## config.mk

```make
export PLATFORM = ihp-sg13g2
export DESIGN_NAME = imem_fetch_sequencer
export DESIGN_NICKNAME = d
export VERILOG_FILES = /design/src/rtl/imem_fetch_sequencer.sv
export SDC_FILE = /design/constraint.sdc
export NUM_CORES = 1
export LEC_CHECK = 0
export BUFFER_PORTS_ARGS = -buffer_cell sg13g2_buf_4
export CORE_MARGIN = 35
export CORE_UTILIZATION = 40
export CTS_BUF_LIST = sg13g2_buf_8 sg13g2_buf_16
export CTS_CLUSTER_DIAMETER = 60
export DETAILED_ROUTE_END_ITERATION = 10
export GPL_TIMING_DRIVEN = 0
export PLACE_DENSITY = 0.69
export SLEW_MARGIN = 25
export SYNTH_ARGS = -nofsm -noshare
export SYNTH_HDL_FRONTEND = slang
export SYNTH_SLANG_ARGS = --single-unit
export TNS_END_PERCENT = 5
```

## constraint.sdc

```tcl
create_clock -name clock -period 2.3 [get_ports clock]
set_input_delay 0 -clock clock [delete_from_list [all_inputs] [get_ports clock]]
set_output_delay 0 -clock clock [all_outputs]
set_load 0.02 [all_outputs]
```

## src/rtl/imem_fetch_sequencer.sv

```systemverilog
// ---------------------------------------------------------------------------
// imem_fetch_sequencer
//
// Owns the program counter and issues one fetch per cycle to a
// synchronous-read instruction memory with one cycle of latency. Fetched
// words go to decode through a valid/ready output register. The block also
// handles backpressure (replay), redirect (flush) and halt.
//
// Ports
//   clock            single clock, all state updates on the rising edge
//   reset_n          asynchronous active-low reset
//   mem_address      instruction memory address (the pc register)
//   mem_q            memory data, holds M[address sampled at previous edge]
//   instr            fetched instruction (output register)
//   instr_pc         address of instr
//   instr_valid      instr / instr_pc valid
//   instr_ready      decode accepts when instr_valid && instr_ready
//   redirect         single-cycle request to restart fetch at redirect_target
//   redirect_target  new pc for a redirect
//   halt             level; while high no new fetches issue
//   halted           sequencer is in the HALTED state
//   accept_count     saturating count of completed handshakes
// ---------------------------------------------------------------------------
module imem_fetch_sequencer #(
    parameter int                ADDR_W   = 8,
    parameter int                DATA_W   = 32,
    parameter logic [ADDR_W-1:0] RESET_PC = '0,
    parameter int                CNT_W    = 16
) (
    input  logic              clock,
    input  logic              reset_n,
    output logic [ADDR_W-1:0] mem_address,
    input  logic [DATA_W-1:0] mem_q,
    output logic [DATA_W-1:0] instr,
    output logic [ADDR_W-1:0] instr_pc,
    output logic              instr_valid,
    input  logic              instr_ready,
    input  logic              redirect,
    input  logic [ADDR_W-1:0] redirect_target,
    input  logic              halt,
    output logic              halted,
    output logic [CNT_W-1:0]  accept_count
);

    typedef enum logic {
        FETCH  = 1'b0,
        HALTED = 1'b1
    } state_t;

    localparam logic [ADDR_W-1:0] ADDR_ONE = {{(ADDR_W-1){1'b0}}, 1'b1};
    localparam logic [CNT_W-1:0]  CNT_ONE  = {{(CNT_W-1){1'b0}}, 1'b1};

    state_t              state_reg;
    logic [ADDR_W-1:0]   pc_reg;
    logic                rsp_valid_reg;   // mem_q carries a live response
    logic [ADDR_W-1:0]   rsp_pc_reg;      // address of the word on mem_q
    logic [DATA_W-1:0]   instr_reg;
    logic [ADDR_W-1:0]   instr_pc_reg;
    logic                instr_valid_reg;
    logic [CNT_W-1:0]    accept_count_reg;

    logic blocked;
    logic handshake;
    logic issue;
    logic load;

    assign blocked   = instr_valid_reg && !instr_ready;
    assign handshake = instr_valid_reg && instr_ready;
    assign issue     = (state_reg == FETCH) && !blocked && !redirect && !halt;
    assign load      = rsp_valid_reg && !blocked && !redirect;

    always_ff @(posedge clock or negedge reset_n) begin
        if (!reset_n) begin
            state_reg        <= FETCH;
            pc_reg           <= RESET_PC;
            rsp_valid_reg    <= 1'b0;
            rsp_pc_reg       <= '0;
            instr_reg        <= '0;
            instr_pc_reg     <= '0;
            instr_valid_reg  <= 1'b0;
            accept_count_reg <= '0;
        end else begin
            // A handshake counts even when a redirect flushes the output on
            // the same edge.
            if (handshake && (accept_count_reg != {CNT_W{1'b1}})) begin
                accept_count_reg <= accept_count_reg + CNT_ONE;
            end

            if (redirect) begin
                pc_reg          <= redirect_target;
                rsp_valid_reg   <= 1'b0;
                instr_valid_reg <= 1'b0;
                state_reg       <= halt ? HALTED : FETCH;
            end else begin
                rsp_valid_reg <= issue;
                if (issue) begin
                    rsp_pc_reg <= pc_reg;
                    pc_reg     <= pc_reg + ADDR_ONE;
                end

                // The output register is full, so the word arriving now has
                // nowhere to go: drop it and fetch it again once decode
                // frees the output. issue is low here, so no pc+1 conflict.
                if (rsp_valid_reg && blocked) begin
                    pc_reg <= rsp_pc_reg;
                end

                if (load) begin
                    instr_reg       <= mem_q;
                    instr_pc_reg    <= rsp_pc_reg;
                    instr_valid_reg <= 1'b1;
                end else if (handshake) begin
                    instr_valid_reg <= 1'b0;
                end

                case (state_reg)
                    FETCH:   if (halt)  state_reg <= HALTED;
                    HALTED:  if (!halt) state_reg <= FETCH;
                    default: state_reg <= FETCH;
                endcase
            end
        end
    end

    assign mem_address  = pc_reg;
    assign instr        = instr_reg;
    assign instr_pc     = instr_pc_reg;
    assign instr_valid  = instr_valid_reg;
    assign halted       = (state_reg == HALTED);
    assign accept_count = accept_count_reg;

endmodule

```

# Yosys cells after proc, flatten, opt, wreduce, memory -nomap -nowiden
# Cells that the tools add are included.
dict set report word_totals {
  wordCells 38
  register_bits 75
  inputBits 45
  out_inout_bits 66
}
dict set report classes {
  bitwise 2
  mux 8
  add_sub_neg 2
  n_eq_ne 1
  reduce_logical 17
}
# op n
set ops {}
lappend ops {{$mux 8} 3}
lappend ops {{$add 16x1->16 const B} 1}
lappend ops {{$ne 16x16->1 const B} 1}
lappend ops {{$logic_and 1x1->1} 9}
lappend ops {{$add 8x1->8 const B} 1}
lappend ops {{$reduce_bool 3->1} 2}
lappend ops {{$mux 1} 5}
lappend ops {{$logic_not 1->1} 4}
lappend ops {{$reduce_and 2->1} 2}
lappend ops {{$not 1->1} 2}

# Logic depth before layout (Yosys ltp)
# Gate-level depths: netlist of the first run.
dict set report depth {
  word_depth 9
  depth_mapped 7
  depth_no_buf 5
}

# Least setup slack after synthesis of the first run
# No wires, ideal clock.
dict set report synth_timing {
  kind {register to register}
  from {reg instr_valid_reg (netlist: instr_valid)}
  to {reg accept_count_reg[14] (netlist: accept_count[14])}
  path_stages_with_launch 6
  setup_time_ns 0.120
  t_arrival_ns 1.080
  synth_period_minus_slack_ns 1.200
  n_path_buf 0
  required_ns 2.180
  setup_slack_ns 1.100
  cell_sequence {dfrbpq_1 > nand4_1 > nor4_2 > and3_2 > nand2_2 > mux2_1}
}
dict set report synth_via {
  elab_chain_cells 2
}
# item line_no
set synth_lines {}
lappend synth_lines {{start: declaration} 59} ;# logic instr_valid_reg;
lappend synth_lines {{start signal: assignment} 80} ;# instr_valid_reg <= 1'b0;
lappend synth_lines {{start signal: assignment} 92} ;# instr_valid_reg <= 1'b0;
lappend synth_lines {{start signal: assignment} 111} ;# instr_valid_reg <= 1'b1;
lappend synth_lines {{$logic_and 1x1->1} 68} ;# assign handshake = instr_valid_reg && instr_ready;
lappend synth_lines {{$logic_and 1x1->1} 85} ;# if (handshake && (accept_count_reg != {CNT_W{1'b1}})) begin
lappend synth_lines {{end signal: assignment} 86} ;# accept_count_reg <= accept_count_reg + CNT_ONE;
lappend synth_lines {{end: declaration} 60} ;# logic [CNT_W-1:0] accept_count_reg;
# Every way passes these cells.
# A chain may end at the register's enable or synchronous reset.

# Worst setup path after layout of the first run
dict set report layout_timing {
  from {reg instr_valid_reg (netlist: instr_valid)}
  to {reg instr_reg[30] (netlist: instr[30])}
}
dict set report layout_via {
  elab_chain_cells 5
}
# item line_no
set layout_lines {}
lappend layout_lines {{$logic_and 1x1->1} 67} ;# assign blocked = instr_valid_reg && !instr_ready;
lappend layout_lines {{$logic_not 1->1} 70} ;# assign load = rsp_valid_reg && !blocked && !redirect;
lappend layout_lines {{$logic_and 1x1->1 (2 in a row)} 70}
lappend layout_lines {{$reduce_and 2->1 (no source line)} -}
lappend layout_lines {{end signal: assignment} 109} ;# instr_reg <= mem_q;
lappend layout_lines {{end: declaration} 57} ;# logic [DATA_W-1:0] instr_reg;
# Every way passes these cells.

==> results_dict.tcl, run 1 <==
set metrics [dict create \
    grt_overflow 0 \
    critPathMaxStageDelay_ps 300 \
    hold_path.class "primary input to register" \
    synth_top_area_share_pct 62.9 \
    io_buffers 110 \
    setup_tns_ps 0 \
    cp.required_ps 2460 \
    drt_iter0_drc 50 \
    clkTransAtPathRegs_ps 30 \
    worst-path-max-fanout 8 \
    drv_fanout 1 \
    syn_nets 305 \
    viasPerCell 5.65 \
    firstDrtPassIters 4 \
    leakage_nw 416 \
    ys_ff_latch 75 \
    numCtsBuffers 17 \
    grt_usage_pct 5.55 \
    place_congestion 0.541 \
    cts_root_buf "buf_8" \
    ir_worst_vdd_mv 10.4 \
    slowest_stage "nor3_1" \
    slew_headroom_pct 86.2 \
    clock-sinks 75 \
    start_util_pct 41.4 \
    n_antenna_cell 0 \
    ant_nets 0 \
    num_rows 31 \
    h-tree-depth 4 \
    final-hold-violation-count 0 \
    largest_reg_flops 32 \
    rsz0062_at_grt "no" \
    worstPathArrival_ps 1600 \
    vias 2552 \
    ys_seq_area_share_pct 62.9 \
    synth_area_leaders "dfrbpq_1, mux2_1, a21oi_1" \
    cp_cell_sequence "nor2b_1 > nor3_1 > buf_1 > buf_1 > mux2_1" \
    wirelength_mm 14.9 \
    final_core_util_pct 63.9 \
    fin_worst_skew_ps 6.09 \
    setup_violations 0 \
    clk_path_buf_depth 2 \
    violations "max-fanout violations" \
    area_growth_syn_to_layout_pct 54.3 \
    fin_area_sq_um 9020 \
    postPlaceCellArea_sq_um 7590 \
    cp-start-kind "register" \
    die_w_um 191 \
    wl_per_cell_um 33.0 \
    max_freq_ghz 0.695 \
    synth.distinct_cells 28 \
    crit_family "simple AND/OR/NAND/NOR gates" \
    grt_max_degree 17 \
    grt_pass1_wl_mm 21.9 \
    maxCapViolations 0 \
    n_tap_cell 0 \
    drive_above_1_share_pct 29.2 \
    critPathMostFrequentCell "buf_1" \
    cp-end-kind "register" \
    ioPinCount 111 \
    fin_crit_ps 1440 \
    final_nets 494 \
    dominantRegCellSynth "dfrbpq_1" \
    period_share_pct 62.6 \
    dp_hpwl_mm 11.2 \
    dieHeight_um 191 \
    postCtsSetupBuffers 0 \
    synth_top_cells_by_count "dfrbpq_1, mux2_1, a21oi_1, nor2_1, nand2_1" \
    syn_inst 260 \
    yosys.area.top_type "dfrbpq_1" \
    dieArea_sq_um 36400 \
    clock_latency_ps 290 \
    grt_pass1_vias 2777 \
    synth_area_sq_um 5850 \
    final-max-slew-violation-count 0 \
    postSynthAreaPerCell_sq_um 22.5 \
    status "finished with violations" \
    crit_type "register to register" \
    critPathBufInv 2 \
    synthMostInstantiatedCell "dfrbpq_1" \
    antenna_found_initial 0 \
    drc_errors 0 \
    cts_tree "built" \
    synth_warnings 1 \
    fp.coreArea_sq_um 14100 \
    tightest_slew_ps 345 \
    power_density_nw_per_um2 493 \
]
[worst min-delay path: stages]
cell	delay [ps]
buf_4	50
nand2b_1	80
o21ai_1	50
a21oi_1	30
a21o_1	70
[kinds of logic after synthesis]
logic type | after synthesis | share of synthesized area [%]
buf+inv | 20 | 2.20
simple gates | 73 | 11.6
flops | 75 | 62.9
xor+xnor | 9 | 2.23
mux | 50 | 15.5
compound gates | 33 | 5.55
[what timing repair did]
action | in CTS | in global routing
endpoints found under the hold margin | 42 | 0
gates resized for setup | 0 | 0
hold buffers | 40 | 0
[where the power goes]
group          switching (W)  internal (W)
clock network       0.000428       0.00105
registers           0.000120       0.00210
logic               0.000327      0.000425
total               0.000875       0.00357
[routing by layer]
layer   vias to the layer above  track usage [%]  routed length, um
Metal4                        0                0                 70
Metal5                        -                0                  0
Metal3                       17             8.85               6790
Metal2                     1181             13.8               8050
Metal1                     1354                -                  -
[through the flow]
stage	worst slack (ps)	hold slack [ps]	std cells	total power, W
6_report	861	33.1	452	0.00444
5_1_grt	717	27.9	452	0.00461
4_1_cts	830	18.9	452	0.00448
3_5_place_dp	825	101	390	0.00295
3_3_place_gp	970	98.4	370	0.00293
2_1_floorplan	1100	32.2	260	0.00251
[final timing paths]
check | start | to | slack [ps] | cells after the start
min in group asynchronous | reset_n | instr[28]$_DFFE_PN0P_ | 70 | 2
max | instr_valid$_DFFE_PN0P_ | instr[30]$_DFFE_PN0P_ | 860 | 5
min | redirect_target[2] | mem_address[2]$_DFFE_PN0P_ | 30 | 5
min reg2reg | accept_count[10]$_DFFE_PN0P_ | accept_count[10]$_DFFE_PN0P_ | 300 | 1
max reg2reg | instr_valid$_DFFE_PN0P_ | instr[30]$_DFFE_PN0P_ | 860 | 5
max in group asynchronous | reset_n | accept_count[12]$_DFFE_PN0P_ | 1680 | 4
[layout make-up]
| type | instances | area, sq um |
|---|---|---|
| timing repair buffer | 170 | 2400 |
| inverter | 10 | 54.4 |
| fill | 628 | 5100 |
| sequential | 75 | 3670 |
| buffer | 10 | 74.4 |
| multi-input combinational | 165 | 2040 |
| clock buffer | 17 | 749 |
| clock inverter | 5 | 27.2 |
[layout by cell type, fill, tap and decap left out, types with 2 or more instances in the layout]
| master | instances |
|---|---|
| buf_4 | 110 |
| dfrbpq_1 | 75 |
| mux2_1 | 50 |
| dlygate4sd3_1 | 40 |
| buf_1 | 29 |
| nor2_1 | 16 |
| a21oi_1 | 16 |
| buf_16 | 16 |
| inv_1 | 15 |
| nand2_1 | 13 |
| o21ai_1 | 10 |
| and2_1 | 7 |
| nand3_1 | 6 |
| xnor2_1 | 6 |
| nor3_1 | 5 |
| nand4_1 | 4 |
| or2_1 | 4 |
| nor2b_1 | 3 |
| or3_1 | 3 |
| xor2_1 | 3 |
| a22oi_1 | 3 |
| nand2b_1 | 3 |
| a221oi_1 | 3 |
| nor4_2 | 2 |
| and4_1 | 2 |
| nand3b_1 | 2 |
Note: power is estimated with default switching activity, not from simulation.
==> run 2: changes to the inputs <==
Clock period 2.3 ns to 1.35 ns, I/O delays scaled along.
==> run 2 against run 1 <==
Compared with the run above: the flow still finishes with violations (max-fanout violations); cell count stayed put; first-iteration DRC count is 20% higher; routed wire length hardly changed; combinational power is 70% higher; final area is 0.32% higher; critical path type unchanged; critical endpoint is now instr_pc[2]$_DFFE_PN0P_.
==> results_dict.tcl, run 2 (synthesized netlist as in run 1, its figures left out) <==
set metrics [dict create \
    drt_iter0_drc 60 \
    h-tree-depth 4 \
    setup_tns_ps 0 \
    grt_overflow 0 \
    leakage_nw 415 \
    setup_violations 0 \
    status "finished with violations" \
    wl_per_cell_um 33.0 \
    ioPinCount 111 \
    metal2_length_mm 8.04 \
    clock-sinks 75 \
    drv_fanout 1 \
    layout_commonest_cell "buf_4" \
    postCtsSetupBuffers 0 \
    worst-path-max-fanout 8 \
    cp.required_ps 1520 \
    numCtsBuffers 17 \
    final-hold-violation-count 0 \
    hold_path.class "primary input to register" \
    cts_tree "built" \
    viasPerCell 5.68 \
    vias 2566 \
    clk_path_buf_depth 2 \
    dieHeight_um 191 \
    drc_errors 0 \
    cp-start-kind "register" \
    cp-end-kind "register" \
    grt_usage_pct 5.54 \
    antenna_found_initial 0 \
    slew_headroom_pct 86.7 \
    dp_hpwl_mm 11.2 \
    tightest_slew_ps 333 \
    fin_worst_skew_ps 7.00 \
    setup_slack_ps 129 \
    fin_crit_ps 1220 \
    violations "max-fanout violations" \
    grt_max_degree 17 \
    start_util_pct 41.4 \
    clock_latency_ps 290 \
    final_cell_mix "buf_4, dfrbpq_1, mux2_1, dlygate4sd3_1, buf_1" \
    cts_root_buf "buf_8" \
    worstPathArrival_ps 1390 \
    final-max-slew-violation-count 0 \
    max_freq_ghz 0.819 \
    num_rows 31 \
    place_congestion 0.541 \
    metal4_length_um 60 \
    grt_pass1_vias 2773 \
    dieArea_sq_um 36400 \
    fill_cells 627 \
    period_share_pct 90.5 \
    dp_slack_ps -125 \
    clkTransAtPathRegs_ps 30 \
    rsz0062_at_grt "no" \
    io_buffers 110 \
    ir_worst_vdd_mv 17.7 \
    crit_type "register to register" \
    ant_nets 0 \
    n_antenna_cell 0 \
    firstDrtPassIters 4 \
    die_w_um 191 \
    grt_pass1_wl_mm 21.9 \
    fp.coreArea_sq_um 14100 \
    final_core_util_pct 64.1 \
    largest_reg_flops 32 \
    maxCapViolations 0 \
    ff2ff_setup_slack_ps 130 \
    drive_above_1_share_pct 30.8 \
    p_total_w 0.00757 \
    power_density_nw_per_um2 837 \
    metal3RoutedLength_mm 6.82 \
    n_tap_cell 0 \
    final_nets 494 \
    area_growth_syn_to_layout_pct 54.7 \
    wirelength_mm 14.9 \
]
## run 2: cell types whose count changed in the layout (fill, tap and decap cells not counted)
cell,delta
buf_1,-2
buf_2,+1
buf_4,+1
dfrbpq_1,-1
dfrbpq_2,+1
nor2_1,-2
nor2_2,+2
nor2b_1,-1
nor2b_2,+1
nor3_1,-1
nor3_2,+1
## run 2: critical path, stage by stage (launching register included)
cell and delay [ps]:
dfrbpq_2 210, nor2b_2 120, nor3_2 160, buf_1 160, buf_1 240, mux2_1 220
## run 2: through the flow
stage | instances | hold WS, ps | area, sq um
after floorplan | 260 | 32.2 | 5850
after global placement | 370 | 98.4 | 7440
after detailed placement | 390 | 101 | 7590
after CTS | 452 | 18.9 | 9030
after global routing | 452 | 27.9 | 9050
final | 452 | 32.7 | 9050
## run 2: cell type report
type | count | area (sq um) | share of cell area [%]
sequential | 75 | 3680 | 40.6
timing repair buffer | 170 | 2400 | 26.6
multi-input combinational | 165 | 2060 | 22.8
clock buffer | 17 | 749 | 8.28
buffer | 10 | 74.4 | 0.822
inverter | 10 | 54.4 | 0.602
clock inverter | 5 | 27.2 | 0.301
## run 2: timing repair
| action | in CTS | in global routing |
|---|---|---|
| resized for setup | 3 | 5 |
| endpoints found under the hold margin | 42 | 0 |
| setup endpoints to repair | 38 | 27 |
| pin swaps | 0 | 2 |
| hold buffers | 40 | 0 |
## run 2: power breakdown
| part | total, W | internal, W | switching, W |
|---|---|---|---|
| clock | 0.00251 | 0.00178 | 0.000726 |
| sequential | 0.00378 | 0.00357 | 0.000204 |
| combinational | 0.00128 | 0.000726 | 0.000559 |
| total | 0.00757 | 0.00608 | 0.00149 |
## run 2: per-layer routing
layer	global-route usage (%)	share of wire (%)
Metal2	13.8	54
Metal3	8.83	46
Metal4	0	0.40
Metal5	0	0
## run 2: worst paths after layout
kind / from / end / cells past startpoint
setup / recovery: instr_valid$_DFFE_PN0P_ / instr_pc[2]$_DFFE_PN0P_ / 5
hold / removal: redirect_target[2] / mem_address[2]$_DFFE_PN0P_ / 5
setup reg to reg: instr_valid$_DFFE_PN0P_ / instr_pc[2]$_DFFE_PN0P_ / 5
hold reg to reg: accept_count[10]$_DFFE_PN0P_ / accept_count[10]$_DFFE_PN0P_ / 1
max in group asynchronous: reset_n / instr_pc[4]$_DFFE_PN0P_ / 4
min in group asynchronous: reset_n / instr[28]$_DFFE_PN0P_ / 2
==> run 3: changes to the inputs <==
Settings changed: PLACE_DENSITY 0.69 to 0.66, REMOVE_ABC_BUFFERS from default to 1.
==> run 3 against run 2 <==
Compared with the run above: the flow still finishes with violations (max-fanout violations); final area barely moved; non-clock buffer count shrank 4; setup slack worse by 56 ps; routed wire length down 1.5%; sequential share of layout area barely moved; total power is 0.23% lower; fmax shrank 4.4%; critical path type unchanged; critical endpoint is now accept_count[10]$_DFFE_PN0P_.
==> results_dict.tcl, run 3 (synthesized netlist as in run 1, its figures left out) <==
set metrics [dict create \
    violations "max-fanout violations" \
    h-tree-depth 4 \
    maxCapViolations 0 \
    drc_errors 0 \
    clkTransAtPathRegs_ps 30 \
    postCtsSetupBuffers 0 \
    worstPathArrival_ps 1440 \
    io_buffers 110 \
    rsz0062_at_grt "yes" \
    clk_path_buf_depth 2 \
    numCtsBuffers 17 \
    area_growth_syn_to_layout_pct 54.6 \
    grt_overflow 0 \
    max_freq_ghz 0.783 \
    grt_pass1_wl_mm 21.7 \
    metal2_length_mm 8.14 \
    dieArea_sq_um 36400 \
    final_nets 490 \
    viasPerCell 5.71 \
    antenna_found_initial 0 \
    worst-path-max-fanout 7 \
    fin_worst_skew_ps 4.25 \
    final_core_util_pct 64.0 \
    slowest_stage "nor4_2" \
    cp-start-kind "register" \
    grt_pass1_vias 2838 \
    grt_max_degree 17 \
    status "finished with violations" \
    place_congestion 0.534 \
    setup_violations 0 \
    leakage_nw 417 \
    layout_commonest_cell "buf_4" \
    wirelength_mm 14.7 \
    clock_latency_ps 290 \
    critPathMaxStageDelay_ps 300 \
    drive_above_1_share_pct 31.0 \
    metal3RoutedLength_mm 6.45 \
    firstDrtPassIters 4 \
    cp.required_ps 1510 \
    cp_cell_sequence "nand4_1 > nor4_2 > nand4_1 > xnor2_1" \
    num_rows 31 \
    start_util_pct 41.4 \
    fin_crit_ps 1280 \
    n_tap_cell 0 \
    drt_iter0_drc 143 \
    ant_nets 0 \
    power_density_nw_per_um2 835 \
    final-max-slew-violation-count 0 \
    clock-sinks 75 \
    grt_usage_pct 5.48 \
    setup_tns_ps 0 \
    final_cell_mix "buf_4, dfrbpq_1, mux2_1, dlygate4sd3_1, buf_1" \
    critPathMostFrequentCell "nand4_1" \
    p_total_w 0.00755 \
    cts_tree "built" \
    period_share_pct 94.6 \
    ir_worst_vdd_mv 16.9 \
    cts_root_buf "buf_8" \
    die_w_um 191 \
    dieHeight_um 191 \
    tightest_slew_ps 337 \
    ioPinCount 111 \
    final-hold-violation-count 0 \
    wl_per_cell_um 32.8 \
    metal4_length_um 98 \
    slew_headroom_pct 86.5 \
    vias 2558 \
    hold_path.class "primary input to register" \
    post-place-cells 385 \
    fin_cells 448 \
    crit_type "register to register" \
    dp_hpwl_mm 11.4 \
    fp.coreArea_sq_um 14100 \
    n_antenna_cell 0 \
    cp-end-kind "register" \
    drv_fanout 1 \
    largest_reg_flops 32 \
]
==> run 3: cell types whose count changed in the layout (fill, tap and decap cells not counted), sizes merged <==
cell         change
dlygate4sd3      +1
buf              -5
==> run 3: path summary, 6_finish.rpt <==
kind | startpoint | to | slack (ps) | depth (start not counted)
max | instr_valid$_DFFE_PN0P_ | accept_count[10]$_DFFE_PN0P_ | 70 | 4
min | redirect_target[6] | mem_address[6]$_DFFE_PN0P_ | 30 | 4
max reg2reg | instr_valid$_DFFE_PN0P_ | accept_count[10]$_DFFE_PN0P_ | 70 | 4
min reg2reg | rsp_pc_reg[4]$_DFFE_PN0P_ | instr_pc[4]$_DFFE_PN0P_ | 310 | 1
max in group asynchronous | reset_n | rsp_pc_reg[7]$_DFFE_PN0P_ | 680 | 4
min in group asynchronous | reset_n | instr[2]$_DFFE_PN0P_ | 60 | 2
==> run 3: layout make-up <==
| type | instances | area [sq um] |
|---|---|---|
| inverters | 10 | 54.4 |
| fillers | 631 | 5080 |
| clock inverters | 5 | 27.2 |
| flip-flops and latches | 75 | 3670 |
| clock buffers | 17 | 749 |
| multi-input cells | 165 | 2050 |
| repair buffers | 176 | 2490 |
==> run 3: layer usage <==
layer   share of wire (%)  global-route usage (%)  vias up
Metal5                  0                       0        -
Metal4               0.67                       0        0
Metal3                 44                    8.68       30
Metal2                 55                    13.8     1179
Metal1                  -                       -     1349
==> run 3: per-stage QoR <==
stage / cell area, sq um / hold slack (ps) / setup slack, ps
detailed placement: 7550 / 100 / -196
CTS: 9010 / 20.6 / 41.3
global route: 9040 / 38.1 / -3.81
finish: 9040 / 34.6 / 72.4
global placement: 7370 / 99.2 / -2310
floorplan: 5770 / 32.2 / -1400
==> run 3: report_power, final <==
group / switching (W) / internal [W] / total [W]
Sequential: 0.000201 / 0.00357 / 0.00377
Clock: 0.000732 / 0.00178 / 0.00251
Combinational: 0.000540 / 0.000726 / 0.00127
Total: 0.00147 / 0.00608 / 0.00755
==> run 3: critical path: cells and delay by family (launching register included) <==
| family | cells | cell delay [ps] |
|---|---|---|
| simple gates | 3 | 780 |
| xor+xnor | 1 | 130 |
| flops | 1 | 250 |
==> run 3: what timing repair did <==
item                                    4_1_cts  5_1_grt
endpoints found under the hold margin        41        0
resized for setup                             8        5
hold buffers                                 41        0
endpoints found under the setup margin       30       26
pin swaps                                     0        3
